--- src/rtl/pc_seq_pkg.sv ---
`default_nettype none
// ============================================================================
// Module      : pc_seq_pkg
// Description : Shared state encodings, opcode constants and stack depth for
//               the PC sequencer.
// Revision    : 1.0 - initial release
// ============================================================================
package pc_seq_pkg;

    localparam int C_STACK_DEPTH = 4;

    // The low two bits are what the State port shows; HALT reads back as 00.
    typedef enum logic [2:0] {
        ST_FETCH     = 3'd0,
        ST_DECODE    = 3'd1,
        ST_EXECUTE   = 3'd2,
        ST_WRITEBACK = 3'd3,
        ST_HALT      = 3'd4
    } state_t;

    localparam logic [3:0] C_OP_JMP  = 4'hA;
    localparam logic [3:0] C_OP_JC   = 4'hB;
    localparam logic [3:0] C_OP_CALL = 4'hC;
    localparam logic [3:0] C_OP_RET  = 4'hD;
    localparam logic [3:0] C_OP_HLT  = 4'hF;

    function automatic logic is_alu(input logic [3:0] op);
        return (op >= 4'h1) && (op <= 4'h7);
    endfunction

    function automatic logic is_nop(input logic [3:0] op);
        return !is_alu(op) && (op != C_OP_JMP) && (op != C_OP_JC) &&
               (op != C_OP_CALL) && (op != C_OP_RET) && (op != C_OP_HLT);
    endfunction

endpackage
`default_nettype wire

--- src/rtl/pc_sequencer_if.sv ---
`default_nettype none
// ============================================================================
// Module      : pc_sequencer_if
// Description : Instruction/datapath side signals of the PC sequencer.
// Revision    : 1.0 - initial release
// ============================================================================
interface pc_sequencer_if;
    logic [3:0] Opcode;
    logic       Cond_Met;
    logic [7:0] PC;
    logic       Ld_IR;
    logic       Incrmnt_PC;
    logic       Ld_Brnch_Addr;
    logic       Ld_Rtn_Addr;
    logic [7:0] Return_Addr;
    logic       Reg_Wr_En;
    logic       Halted;
    logic       Stk_Err;
    logic [1:0] State;

    modport master (
        input  Opcode, Cond_Met, PC,
        output Ld_IR, Incrmnt_PC, Ld_Brnch_Addr, Ld_Rtn_Addr, Return_Addr,
               Reg_Wr_En, Halted, Stk_Err, State
    );

    modport slave (
        output Opcode, Cond_Met, PC,
        input  Ld_IR, Incrmnt_PC, Ld_Brnch_Addr, Ld_Rtn_Addr, Return_Addr,
               Reg_Wr_En, Halted, Stk_Err, State
    );
endinterface
`default_nettype wire

--- src/rtl/ret_stack.sv ---
`default_nettype none
// ============================================================================
// Module      : ret_stack
// Description : Circular return-address stack; a push when full overwrites
//               the oldest entry, dout shows the current top entry.
// Revision    : 1.0 - initial release
// ============================================================================
module ret_stack
    import pc_seq_pkg::*;
#(
    parameter int DEPTH = C_STACK_DEPTH
)
(
    input  wire logic       clk,
    input  wire logic       rst,
    input  wire logic       push,
    input  wire logic       pop,
    input  wire logic [7:0] din,
    output logic [7:0]      dout,
    output logic            full,
    output logic            empty
);

    localparam int             AW     = $clog2(DEPTH);
    localparam logic [AW:0]    C_FULL = (AW+1)'(DEPTH);

    logic [7:0]    r_mem [DEPTH];
    logic [AW-1:0] r_sp;
    logic [AW:0]   r_cnt;
    logic [AW-1:0] w_top_idx;

    assign w_top_idx = r_sp - 1'b1;
    assign dout      = r_mem[w_top_idx];
    assign full      = (r_cnt == C_FULL);
    assign empty     = (r_cnt == '0);

    always_ff @(posedge clk or posedge rst) begin
        if (rst) begin
            r_sp  <= '0;
            r_cnt <= '0;
            for (int i = 0; i < DEPTH; i++) begin
                r_mem[i] <= 8'h00;
            end
        end else if (push) begin
            r_mem[r_sp] <= din;
            r_sp        <= r_sp + 1'b1;
            if (!full) begin
                r_cnt <= r_cnt + 1'b1;
            end
        end else if (pop && !empty) begin
            r_sp  <= w_top_idx;
            r_cnt <= r_cnt - 1'b1;
        end
    end

endmodule
`default_nettype wire

--- src/rtl/pc_sequencer.sv ---
`default_nettype none
// ============================================================================
// Module      : pc_sequencer
// Description : Four-phase fetch/decode/execute/writeback sequencer with a
//               return-address stack. Define STK_TRAP_EN to halt on stack
//               overflow/underflow instead of wrapping.
// Revision    : 1.0 - initial release
// ============================================================================
module pc_sequencer
    import pc_seq_pkg::*;
#(
    parameter int STACK_DEPTH = C_STACK_DEPTH
)
(
    input  wire logic       Clk,
    input  wire logic       Reset,
    pc_sequencer_if.master  bus
);

    state_t     r_state;
    state_t     w_next_state;

    logic [3:0] r_op;
    logic [7:0] r_ret;
    logic       r_incr;
    logic       r_brnch;
    logic       r_rtn;
    logic       r_wr;
    logic       r_halt_pend;

    logic       w_is_call;
    logic       w_is_ret;
    logic       w_is_jc;
    logic       w_fault;
    logic       w_push;
    logic       w_pop;
    logic [7:0] w_stk_dout;
    logic       w_stk_full;
    logic       w_stk_empty;

    assign w_is_call = (r_op == C_OP_CALL);
    assign w_is_ret  = (r_op == C_OP_RET);
    assign w_is_jc   = (r_op == C_OP_JC);

`ifdef STK_TRAP_EN
    logic r_err;

    assign w_fault     = (w_is_call && w_stk_full) || (w_is_ret && w_stk_empty);
    assign bus.Stk_Err = r_err;

    always_ff @(posedge Clk or posedge Reset) begin
        if (Reset) begin
            r_err <= 1'b0;
        end else if ((r_state == ST_EXECUTE) && w_fault) begin
            r_err <= 1'b1;
        end
    end
`else
    logic w_unused_full;

    assign w_unused_full = w_stk_full;
    assign w_fault       = 1'b0;
    assign bus.Stk_Err   = 1'b0;
`endif

    assign w_push = (r_state == ST_EXECUTE) && w_is_call && !w_fault;
    assign w_pop  = (r_state == ST_EXECUTE) && w_is_ret  && !w_fault;

    ret_stack #(
        .DEPTH (STACK_DEPTH)
    ) u_ret_stack (
        .clk   (Clk),
        .rst   (Reset),
        .push  (w_push),
        .pop   (w_pop),
        .din   (bus.PC + 8'd1),
        .dout  (w_stk_dout),
        .full  (w_stk_full),
        .empty (w_stk_empty)
    );

    always_ff @(posedge Clk or posedge Reset) begin
        if (Reset) begin
            r_state <= ST_FETCH;
        end else begin
            r_state <= w_next_state;
        end
    end

    always_comb begin
        w_next_state = r_state;
        case (r_state)
            ST_FETCH:     w_next_state = ST_DECODE;
            ST_DECODE:    w_next_state = ST_EXECUTE;
            ST_EXECUTE:   w_next_state = ST_WRITEBACK;
            ST_WRITEBACK: w_next_state = r_halt_pend ? ST_HALT : ST_FETCH;
            ST_HALT:      w_next_state = ST_HALT;
            default:      w_next_state = ST_FETCH;
        endcase
    end

    // Writeback strobes are resolved at the end of EXECUTE so every output is a flop.
    always_ff @(posedge Clk or posedge Reset) begin
        if (Reset) begin
            r_op        <= 4'h0;
            r_ret       <= 8'h00;
            r_incr      <= 1'b0;
            r_brnch     <= 1'b0;
            r_rtn       <= 1'b0;
            r_wr        <= 1'b0;
            r_halt_pend <= 1'b0;
        end else begin
            r_incr  <= 1'b0;
            r_brnch <= 1'b0;
            r_rtn   <= 1'b0;
            r_wr    <= 1'b0;
            if (r_state == ST_DECODE) begin
                r_op <= bus.Opcode;
            end
            if (r_state == ST_EXECUTE) begin
                r_incr      <= !w_fault && (is_alu(r_op) || is_nop(r_op) ||
                                            (w_is_jc && !bus.Cond_Met));
                r_brnch     <= !w_fault && ((r_op == C_OP_JMP) || w_is_call ||
                                            (w_is_jc && bus.Cond_Met));
                r_rtn       <= !w_fault && w_is_ret;
                r_wr        <= is_alu(r_op);
                r_halt_pend <= (r_op == C_OP_HLT) || w_fault;
            end
            if (w_pop) begin
                r_ret <= w_stk_empty ? 8'h00 : w_stk_dout;
            end
        end
    end

    assign bus.Ld_IR         = (r_state == ST_FETCH);
    assign bus.State         = r_state[1:0];
    assign bus.Halted        = (r_state == ST_HALT);
    assign bus.Incrmnt_PC    = r_incr;
    assign bus.Ld_Brnch_Addr = r_brnch;
    assign bus.Ld_Rtn_Addr   = r_rtn;
    assign bus.Reg_Wr_En     = r_wr;
    assign bus.Return_Addr   = r_ret;

endmodule
`default_nettype wire

--- src/flat_wrapper.sv ---
// flat-port wrapper written by rule: the top's interface ports become plain ports
module pc_sequencer_flat import pc_seq_pkg::*;
#(
    parameter int STACK_DEPTH = C_STACK_DEPTH
)
  (Clk, Reset, bus_Opcode, bus_Cond_Met, bus_PC, bus_Ld_IR, bus_Incrmnt_PC, bus_Ld_Brnch_Addr, bus_Ld_Rtn_Addr, bus_Return_Addr, bus_Reg_Wr_En, bus_Halted, bus_Stk_Err, bus_State);
  pc_sequencer_if bus_i ();
  input  wire logic Clk;
  input  wire logic Reset;
  input wire logic [$bits(bus_i.Opcode)-1:0] bus_Opcode;
  input wire logic [$bits(bus_i.Cond_Met)-1:0] bus_Cond_Met;
  input wire logic [$bits(bus_i.PC)-1:0] bus_PC;
  output wire logic [$bits(bus_i.Ld_IR)-1:0] bus_Ld_IR;
  output wire logic [$bits(bus_i.Incrmnt_PC)-1:0] bus_Incrmnt_PC;
  output wire logic [$bits(bus_i.Ld_Brnch_Addr)-1:0] bus_Ld_Brnch_Addr;
  output wire logic [$bits(bus_i.Ld_Rtn_Addr)-1:0] bus_Ld_Rtn_Addr;
  output wire logic [$bits(bus_i.Return_Addr)-1:0] bus_Return_Addr;
  output wire logic [$bits(bus_i.Reg_Wr_En)-1:0] bus_Reg_Wr_En;
  output wire logic [$bits(bus_i.Halted)-1:0] bus_Halted;
  output wire logic [$bits(bus_i.Stk_Err)-1:0] bus_Stk_Err;
  output wire logic [$bits(bus_i.State)-1:0] bus_State;
  assign bus_i.Opcode = bus_Opcode;
  assign bus_i.Cond_Met = bus_Cond_Met;
  assign bus_i.PC = bus_PC;
  assign bus_Ld_IR = bus_i.Ld_IR;
  assign bus_Incrmnt_PC = bus_i.Incrmnt_PC;
  assign bus_Ld_Brnch_Addr = bus_i.Ld_Brnch_Addr;
  assign bus_Ld_Rtn_Addr = bus_i.Ld_Rtn_Addr;
  assign bus_Return_Addr = bus_i.Return_Addr;
  assign bus_Reg_Wr_En = bus_i.Reg_Wr_En;
  assign bus_Halted = bus_i.Halted;
  assign bus_Stk_Err = bus_i.Stk_Err;
  assign bus_State = bus_i.State;
  pc_sequencer #(.STACK_DEPTH(STACK_DEPTH)) u_core (.Clk(Clk), .Reset(Reset), .bus(bus_i));
endmodule
--- config.mk ---
export PLATFORM = ihp-sg13g2
export DESIGN_NAME = pc_sequencer_flat
export DESIGN_NICKNAME = d
export VERILOG_FILES = /design/src/rtl/pc_seq_pkg.sv /design/src/rtl/pc_sequencer_if.sv /design/src/rtl/ret_stack.sv /design/src/rtl/pc_sequencer.sv /design/src/flat_wrapper.sv
export SDC_FILE = /design/constraint.sdc
export NUM_CORES = 1
export LEC_CHECK = 0
export BUFFER_PORTS_ARGS = -buffer_cell sg13g2_buf_2
export CAP_MARGIN = 5
export CELL_PAD_IN_SITES_DETAIL_PLACEMENT = 1
export CELL_PAD_IN_SITES_GLOBAL_PLACEMENT = 2
export CORE_UTILIZATION = 34
export DETAILED_ROUTE_END_ITERATION = 10
export PLACE_DENSITY_LB_ADDON = 0.1
export SETUP_SLACK_MARGIN = 0.2
export SLEW_MARGIN = 20
export SYNTH_ARGS = -nofsm -noshare
export SYNTH_HDL_FRONTEND = slang
export SYNTH_HIERARCHICAL = 1
export SYNTH_SLANG_ARGS = --single-unit
--- constraint.sdc ---
create_clock -name Clk -period 3.97 [get_ports Clk]
set_input_delay 0.397 -clock Clk [delete_from_list [all_inputs] [get_ports Clk]]
set_output_delay 0.397 -clock Clk [all_outputs]
set_load 0.02 [all_outputs]
Word-level counts from Yosys, hierarchy flattened
Cells that the tools add are included.
Operators by class
  equal/unequal tests: 16
  bitwise logic cells: 2
  reduce and logical (&&, ||, !) cells: 23
  add/subtract/negate cells: 5
  magnitude comparators: 5
  multiplexer cells: 18
Operators by type and width (count)
  32-bit bitwise mux: 1
  8-bit two-way mux: 4
  4-bit equality test (second input constant): 5
  4-bit != test (second input constant): 5
  8-bit binary-select mux with 2-bit select: 1
  8-bit demux with 2-bit select: 1
  3-bit one-hot mux with 5 select lines: 1
  1-bit logical AND: 12
  3-bit two-way mux: 4
  8-bit by 1-bit adder with 8-bit output (second input constant): 1
  3-bit by 2-bit equality test with 1-bit output (second input constant): 2
  3-bit equality test (second input constant): 2
  3-bit greater-or-equal comparator (second input constant): 2
  3-bit zero test: 2
  2-bit inverter with 3-bit output: 2
  4-bit by 1-bit greater-or-equal comparator with 1-bit output (second input constant): 1
  4-bit by 3-bit <= comparator with 1-bit output (second input constant): 1
  1-bit logical OR: 4
  1-bit two-way mux: 4
  2-bit two-way mux: 2
  3-bit by 1-bit adder with 3-bit output (second input constant): 1
  3-bit by 1-bit equality test with 1-bit output (second input constant): 1
  1-bit zero test: 3
  3-bit by 1-bit less-than comparator with 1-bit output (second input constant): 1
  6 further kinds: 6
Word-level totals
  bits in registers: 57
  output and inout port bits: 17
  bits of input ports: 15
  logic and storage cells: 83

Depth between registers and ports, before layout
Gate-level depths: netlist of run 1.
  word-level depth: 11
  depth in mapped cells: 9
  gate-level depth less buffers: 7

Cells and area by module
The synthesis of run 1 kept the hierarchy.
Modules (own cells, without submodules)
  ret_stack: instances 1, seq. area each 1812.6 µm², area an instance 3124.3 µm², cells an instance 116
  pc_sequencer: instances 1, seq. area each 979.8 µm², area an instance 1843.4 µm², cells an instance 93

Least setup slack after synthesis of run 1
Ideal clock, no wire load.
  kind: register -> register
  start point: register u_core.r_state[0]
  end point: register u_core/u_ret_stack/r_mem[20] in the netlist's numbering
  cell stages (with the launch flop): 9
  period minus slack after synthesis: 1564 ps
  data required time: 3848 ps
  buffers on the path: 1
  slack: 2406 ps
  library setup time: 122 ps
  data arrival time: 1442 ps
  cells stage by stage: dfrbpq_1 or2_2 inv_1 nand2_1 nor4_1 buf_16 inv_8 nor3_2 mux2_1
Between the ends
  cells in the longest elaborated chain, start to end: 2
Ends and longest elaborated chain
  start: declaration: line pc_sequencer.sv:20  | state_t r_state;
  start signal: assignment: line pc_sequencer.sv:86  | r_state <= w_next_state;
  3-bit by 2-bit equality test with 1-bit output: line pc_sequencer.sv:66  | assign w_push = (r_state == ST_EXECUTE) && w_is_call && !w_fault;
  1-bit logical AND: line pc_sequencer.sv:66
  net u_core.w_push: line pc_sequencer.sv:35  | logic w_push;
  end signal: indexed assignment: line ret_stack.sv:45  | r_mem[r_sp] <= din;
  end: declaration: line ret_stack.sv:27  | logic [7:0] r_mem [DEPTH];
The timed path passes the listed nets, and every way through them passes these cells.
A chain may end at the register's enable or synchronous reset.

Worst setup path in the final report of run 1
  start point: register u_core.r_state[0]
  end point: register u_core/u_ret_stack/r_mem[6] in the netlist's numbering
Same word-level chain as after synthesis.

==> results of run 1 <==
critical path, delay by kind of cell, from the launching register on:
kind                   cells  cell delay, ns
AND/OR/NAND/NOR            4            0.96
multiplexers               1            0.19
flip-flops                 1            0.22
buffers and inverters      3            0.58
path summary, 6_finish.rpt:
kind                       cells past startpoint                                        to  slack (ns)                        start
min in group asynchronous                      2  u_core/u_ret_stack/r_mem[21]$_DFFE_PP0P_        0.35                        Reset
min reg2reg                                    1               u_core/r_state[1]$_DFF_PP0_        0.28  u_core/r_state[2]$_DFF_PP0_
min                                            2                u_core/r_op[0]$_DFFE_PP0P_        0.27                bus_Opcode[0]
max reg2reg                                    8   u_core/u_ret_stack/r_mem[6]$_DFFE_PP0P_        1.91  u_core/r_state[0]$_DFF_PP0_
max                                            8   u_core/u_ret_stack/r_mem[6]$_DFFE_PP0P_        1.91  u_core/r_state[0]$_DFF_PP0_
max in group asynchronous                      4   u_core/u_ret_stack/r_mem[1]$_DFFE_PP0P_        3.07                        Reset
metal layers:
layer	share of wire [%]	GRT usage (%)	up-vias	wire length [µm]
Metal5	0	0	-	0
Metal4	0.37	0	0	33
Metal3	44	8.348	10	3929
Metal2	56	13.97	815	5069
Metal1	-	-	904	-
power by group through the flow:
stage	registers, mW	logic (mW)	clock network, mW
after global placement	1.17	0.494	0
after detailed placement	1.17	0.505	0
final	1.17	0.498	0.478
after global routing	1.19	0.548	0.517
after floorplan	1.16	0.380	0
after CTS	1.17	0.509	0.487
cell type report:
class                      count  area [µm²]  share of cell area, %
clock inverter                 7       38.10                 0.6807
tie                            1       7.258                 0.1297
sequential                    57        2792                  49.89
multi-input combinational    128        1918                  34.26
timing repair buffer          45       381.0                  6.807
inverter                      10       68.95                  1.232
clock buffer                  17       391.9                  7.002
state kept, by name (all words and copies together), names as in the netlist:
name	cells
u_core/u_ret_stack/r_sp	2
u_core/bus.Return_Addr	8
u_core/bus.Reg_Wr_En	1
u_core/bus.Incrmnt_PC	1
u_core/r_op	4
u_core/bus.Ld_Rtn_Addr	1
u_core/r_halt_pend	1
u_core/u_ret_stack/r_cnt	3
u_core/bus.Ld_Brnch_Addr	1
u_core/u_ret_stack/r_mem	32
u_core/r_state	3
per-stage QoR:
step	area, µm²	power, mW	cells	hold slack [ns]	util [%]
finish	5597	2.141	265	0.2691	39.65
global route	5597	2.252	265	0.2593	39.65
CTS	5597	2.165	265	0.2602	39.65
detailed placement	5167	1.679	241	0.2765	36.60
global placement	5167	1.660	241	0.2643	36.60
floorplan	4959	1.538	208	0.2406	-
==> results list, run 1 <==
- The run finished, with violations left.
* Violations in the final reports: fanout limit
- Time the worst path needs with I/O delays and setup: 2.059 ns
- In the routed design, unresolved DRC markers number 0.
* Final number of hold-violating endpoints: 0
- Across every metal layer, demand over resource in global routing totals 5.423%.
- The number of hold buffers added after CTS was 0.
- For this run, the number of Yosys warnings is 5.
- Of the cells placed in the final design, the portion with a size suffix greater than 1 is around a fifth.
- Maximum number of pins on one net before global-route repair: 17
- The setup path with the least slack is of type reg2reg.
* Final setup violating endpoints: 0
- STA puts the critical path data required time at between 4 and 5 ns.
* Clock skew after layout: approximately 0.0063 ns
- Class of the tightest hold or removal check: in2reg
- Wire per inst: approximately 34 µm
- # fillers: 917
* Vias: approximately 1700
- Area growth from synthesis to final layout: 12.88%
* Placeable core region: ~14000 µm²
- Antenna Diode Count: 0
- Setup slack closes at 1.911 ns.
- Setup fix buffers added after clock tree synthesis: 0
* Count of buffers from port buffering: 30
- Fraction of power spent switching nets: between 20% and 30%
* Post-synthesis cell area: between 4000 and 5000 µm²
* Lkg Pwr: roughly 550 nW
* Final period util: 51.85%
* Number of gates given a new drive strength after cts: 0
- CTS root buf: buf_4
- For this design the ratio of total power to cell area is around 380 nW/µm².
- Gate Count Post-Synth: between 200 and 250
- The first global-routing pass estimated around 14 mm of wire.
- The slowest stage of the critical path belongs to the cell nor4_1.
- Number of search-and-repair iterations in the first detailed-routing pass: 4
- Max Slew Vio Count: 0
- Clock-pin slew was measured on the worst setup and hold paths at around 0.03 ns.
* Pre-CTS setup slack: approximately 1.9 ns
- Iteration-0 DRC Markers: between 100 and 150
- The die is about 160 µm tall.
- Measured against its own limit, the worst slew margin works out to around 77%.
- After routing, the total negative slack on setup checks comes to 0 ns.
- The tool flagged a number of max-cap violations equal to 0.
* Nature of the critical path startpoint: register
- In this run the worst path has a maximum fanout of 8.
- Global placement routability congestion: 0.4769
* Proportion of power drawn by the clock network: 22.3%
* Effective utilization at floorplan: a little over a third
- Number of CTS-inserted buffers: 17
- Seq pwr share: around 54%
- Timing would allow up to slightly below 500 MHz.
* Gate power share: 23.2%
- Cell-internal power: about 1.6 mW
* Total number of clock tree sinks: between 50 and 60
- DIE AREA: roughly 24000 µm²
* Critical Path Most Common Cell: buf_1
- Chip width: 155.8 µm
* Vias/cell: 6.525
* Critical Path Max Stage Delay: around 0.52 ns
- Total gr overflow: 0
- Number of max-fanout violations in the final report: 1
* Maximum buffer depth of the clock tree: 2
* Cell Chain, Critical Path: or2_2, inv_1, nand2_1, nor4_1, buf_1, nand3_1, buf_1, mux2_1
- CTS tree: done
- The count of nets left with antenna violations once routing finished came out at 0.
- For the worst setup path, the data arrival time is ~2.3 ns.
- Overall routed net length: ~9.0 mm
* Post-detailed-placement half-perimeter wirelength: around 6.7 mm
* Most used cells in the layout excluding fill and tap cells: 57 x dfrbpq_1, 44 x mux2_1, 30 x buf_2, 16 x buf_8
* Worst vdd ir: slightly above 3000 µV
- Vias in the first global route: approximately 2000
- The number of nets handed over by synthesis was about 220.
- Worst-skew pair later-pin latency: 0.33 ns
* Setup crit end kind: register
- Count of standard-cell rows: 31
* Number of nets at the end of the flow: around 280
- Syn avg cell area: around 24 µm²
- Setup repair after global routing left no endpoint under its margin.
* CTS HTree Levels: 4
- Number of well-tap cells placed: 0
- Slew @ Worst Pin: 0.5886 ns
- The initial antenna violation count came to 0.
* Net switching component of the power: 0.4958 mW
- The library cell used most frequently in the layout, excluding fill and tap cells, is dfrbpq_1.
* I/O pin total: 32
(Power assumes the default switching activity.)
==> run 2, diff against run 1 <==
- clock period: 3.97 -> 1.9 ns (I/O delays scaled with it)
==> results list, run 2 (same netlist as run 1, synthesis figures left out) <==
- Wire length of the first global-routing pass: between 10 and 15 mm
* Vias/cell: approximately 6.6
- Setup repair after global routing left no endpoint under its margin.
- Nature of the critical path startpoint: register
- The worst path uses between 80 and 90% of the clock period.
* Most used cells in the layout excluding fill and tap cells: 57 x dfrbpq_1, 44 x mux2_1, 36 x buf_2, 16 x buf_8, 15 x inv_1
* Cell-internal power: 3.439 mW
- Buffers placed on the I/O ports in this run total 30.
- TritonCTS built the clock tree.
- For the final database, setup skew stands at 0.002514 ns.
* Placeable core region: around 14000 µm²
- Lkg Pwr: approximately 550 nW
- Setup_tns: 0 ns
- At the later pin of the worst-skew pair, clock insertion delay measures around 0.33 ns.
* Wire per inst: 33.89 µm
- CTS root buf: buf_4
- Dividing total power by cell area gives a power density of roughly 790 nW/µm².
- Max reg flops: 32
- For this design, the sink count on the clock tree is 57.
- Data required time of the worst path: approximately 2.1 ns
- The tightest min-delay check is of the in2reg type.
- I/O pin total: 32
- Crit Path Class: reg2reg
- Number of max-fanout violations in the final report: 1
* Maximum number of pins on one net before global-route repair: 17
* Number of CTS-inserted buffers: 17
- The die is approximately 160 µm tall.
- Setup violations remaining at the end of the flow were counted as 0.
- After detailed routing, the Metal3 layer carries roughly 3.8 mm of wire.
* Hold Slack: 0.06234 ns
- Setup crit end kind: register
* Total gr overflow: 0
- Worst slew margin: between 80% and 90%
* Antenna violations before repair: 0
- Clock-pin slew was measured on the worst setup and hold paths at roughly 0.03 ns.
- Crit path max fanout: 8
- For this floorplan the total number of well-tap instances is 0.
- Once detail routing completed, the nets flagged for antenna violations numbered 0.
* Antenna Diode Count: 0
- DIE AREA: approximately 24000 µm²
- Post-detailed-placement half-perimeter wirelength: 6.701 mm
* Effective utilization at floorplan: between 30% and 40%
- Gate power share: between 20 and 25%
- In the final layout, the share of cells above drive strength 1 is 22.30%.
- Detailed routing inserted a total of 1765 vias.
- Largest register by flop count: u_core/u_ret_stack/r_mem
- Maximum buffer depth of the clock tree: 2
- Routed Metal4 length: ~33 µm
- Worst vdd ir: 4567 µV
* Total power consumption of the routed design: between 4 and 5 mW
- The number of global-route vias before repair came to ~2000.
* Area growth from synthesis to final layout: 13.68%
- Summed over all nets, the switching power comes to between 1 and 1.5 mW.
* Overall global routing resource usage: 5.468%
- After the first detailed-routing iteration, the DRC count stood at 67.
- Max Slew Vio Count: 0
- Number of search-and-repair iterations in the first detailed-routing pass: 4
* Time the worst path needs with I/O delays and setup: approximately 1.5 ns
* Count of standard-cell rows: 31
- CP arrival: roughly 1.7 ns
- The tool flagged a number of max-cap violations equal to 0.
* Proportion of power drawn by the clock network: between 20% and 30%
- The H-tree was split into 4 levels.
- The final layout contains approximately 280 nets.
- Seq pwr share: between 50% and 60%
- The congestion estimate from routability-driven global placement came to 0.4746.
- At the pin with the least slew margin, the transition time is 0.2839 ns.
- Fraction of power spent switching nets: 23.17%
- Chip width: 155.8 µm
- Commonest non-fill, non-tap cell in the layout: dfrbpq_1
- Number of remaining DRC errors: 0
- The final layout contains routed wiring with a total length of a little over 9 mm.
- For this block, wires on Metal2 add up to 5.287 mm.
- The number of hold-slack violations in the final timing report came to 0.
- Derived from the worst setup path, the maximum achievable clock frequency is around 650 MHz.
- Status: finished with violations
- CTS hold repair buffers: 0
- Violations in the final reports: fanout limit
## run 2: changes by cell type in the layout (fill, tap and decap cells not counted), sizes merged
| cell | before | now |
|---|---|---|
| buf | 62 | 66 |
## run 2: routing by layer
metal	track usage, %	share of wire (%)	vias to the layer above
Metal4	0	0.36	0
Metal5	0	0	-
Metal2	14.85	58	845
Metal3	7.823	42	8
Metal1	-	-	912
## run 2: metrics by stage
step	instance area [µm²]	std cells	worst slack [ns]	util (%)
2_1_floorplan	4959	208	0.3359	-
3_3_place_gp	5202	245	0.3241	36.85
3_5_place_dp	5202	245	0.2527	36.85
4_1_cts	5632	269	0.2273	39.89
5_1_grt	5637	269	0.2389	39.93
6_report	5637	269	0.3635	39.93
## run 2: timing repair
item                       CTS  global route
resized for setup            0             3
setup buffers                0             0
setup endpoints to repair    0            25
## run 2: final timing paths
| kind | startpoint | endpoint | slack, ns | cells past startpoint |
|---|---|---|---|---|
| setup reg to reg | u_core/r_state[0]$_DFF_PP0_ | u_core/u_ret_stack/r_mem[28]$_DFFE_PP0P_ | 0.36 | 9 |
| min in group asynchronous | Reset | u_core/u_ret_stack/r_mem[13]$_DFFE_PP0P_ | 0.22 | 2 |
| hold / removal | bus_Opcode[1] | u_core/r_op[1]$_DFFE_PP0P_ | 0.06 | 2 |
| hold reg to reg | u_core/r_state[2]$_DFF_PP0_ | u_core/r_state[1]$_DFF_PP0_ | 0.29 | 1 |
| setup / recovery | u_core/r_state[0]$_DFF_PP0_ | u_core/u_ret_stack/r_mem[28]$_DFFE_PP0P_ | 0.36 | 9 |
| max in group asynchronous | Reset | u_core/u_ret_stack/r_mem[28]$_DFFE_PP0P_ | 1.12 | 4 |
## run 2: power groups by stage
stage | Combinational [mW] | Clock, mW | Sequential (mW)
floorplan | 0.794 | 0 | 2.42
global placement | 1.02 | 0 | 2.45
detailed placement | 1.04 | 0 | 2.47
CTS | 1.05 | 1.02 | 2.45
global route | 1.13 | 1.07 | 2.50
finish | 1.03 | 0.996 | 2.45
## run 2: area by class of cell
class | instances | area (µm²)
Fill cell | 912 | 8481
Clock inverter | 7 | 38.10
Timing Repair Buffer | 49 | 420.9
Inverter | 10 | 68.95
Multi-Input combinational cell | 128 | 1918
Sequential cell | 57 | 2792
Tie cell | 1 | 7.258
Clock buffer | 17 | 391.9
## run 2: worst max-delay path, stage by stage, from the launching register on
cell and delay [ns]:
dfrbpq_1 0.22, or2_2 0.18, inv_1 0.06, nand2_1 0.12
nor4_1 0.17, buf_2 0.17, inv_8 0.04, nor3_2 0.06
buf_2 0.19, mux2_1 0.21
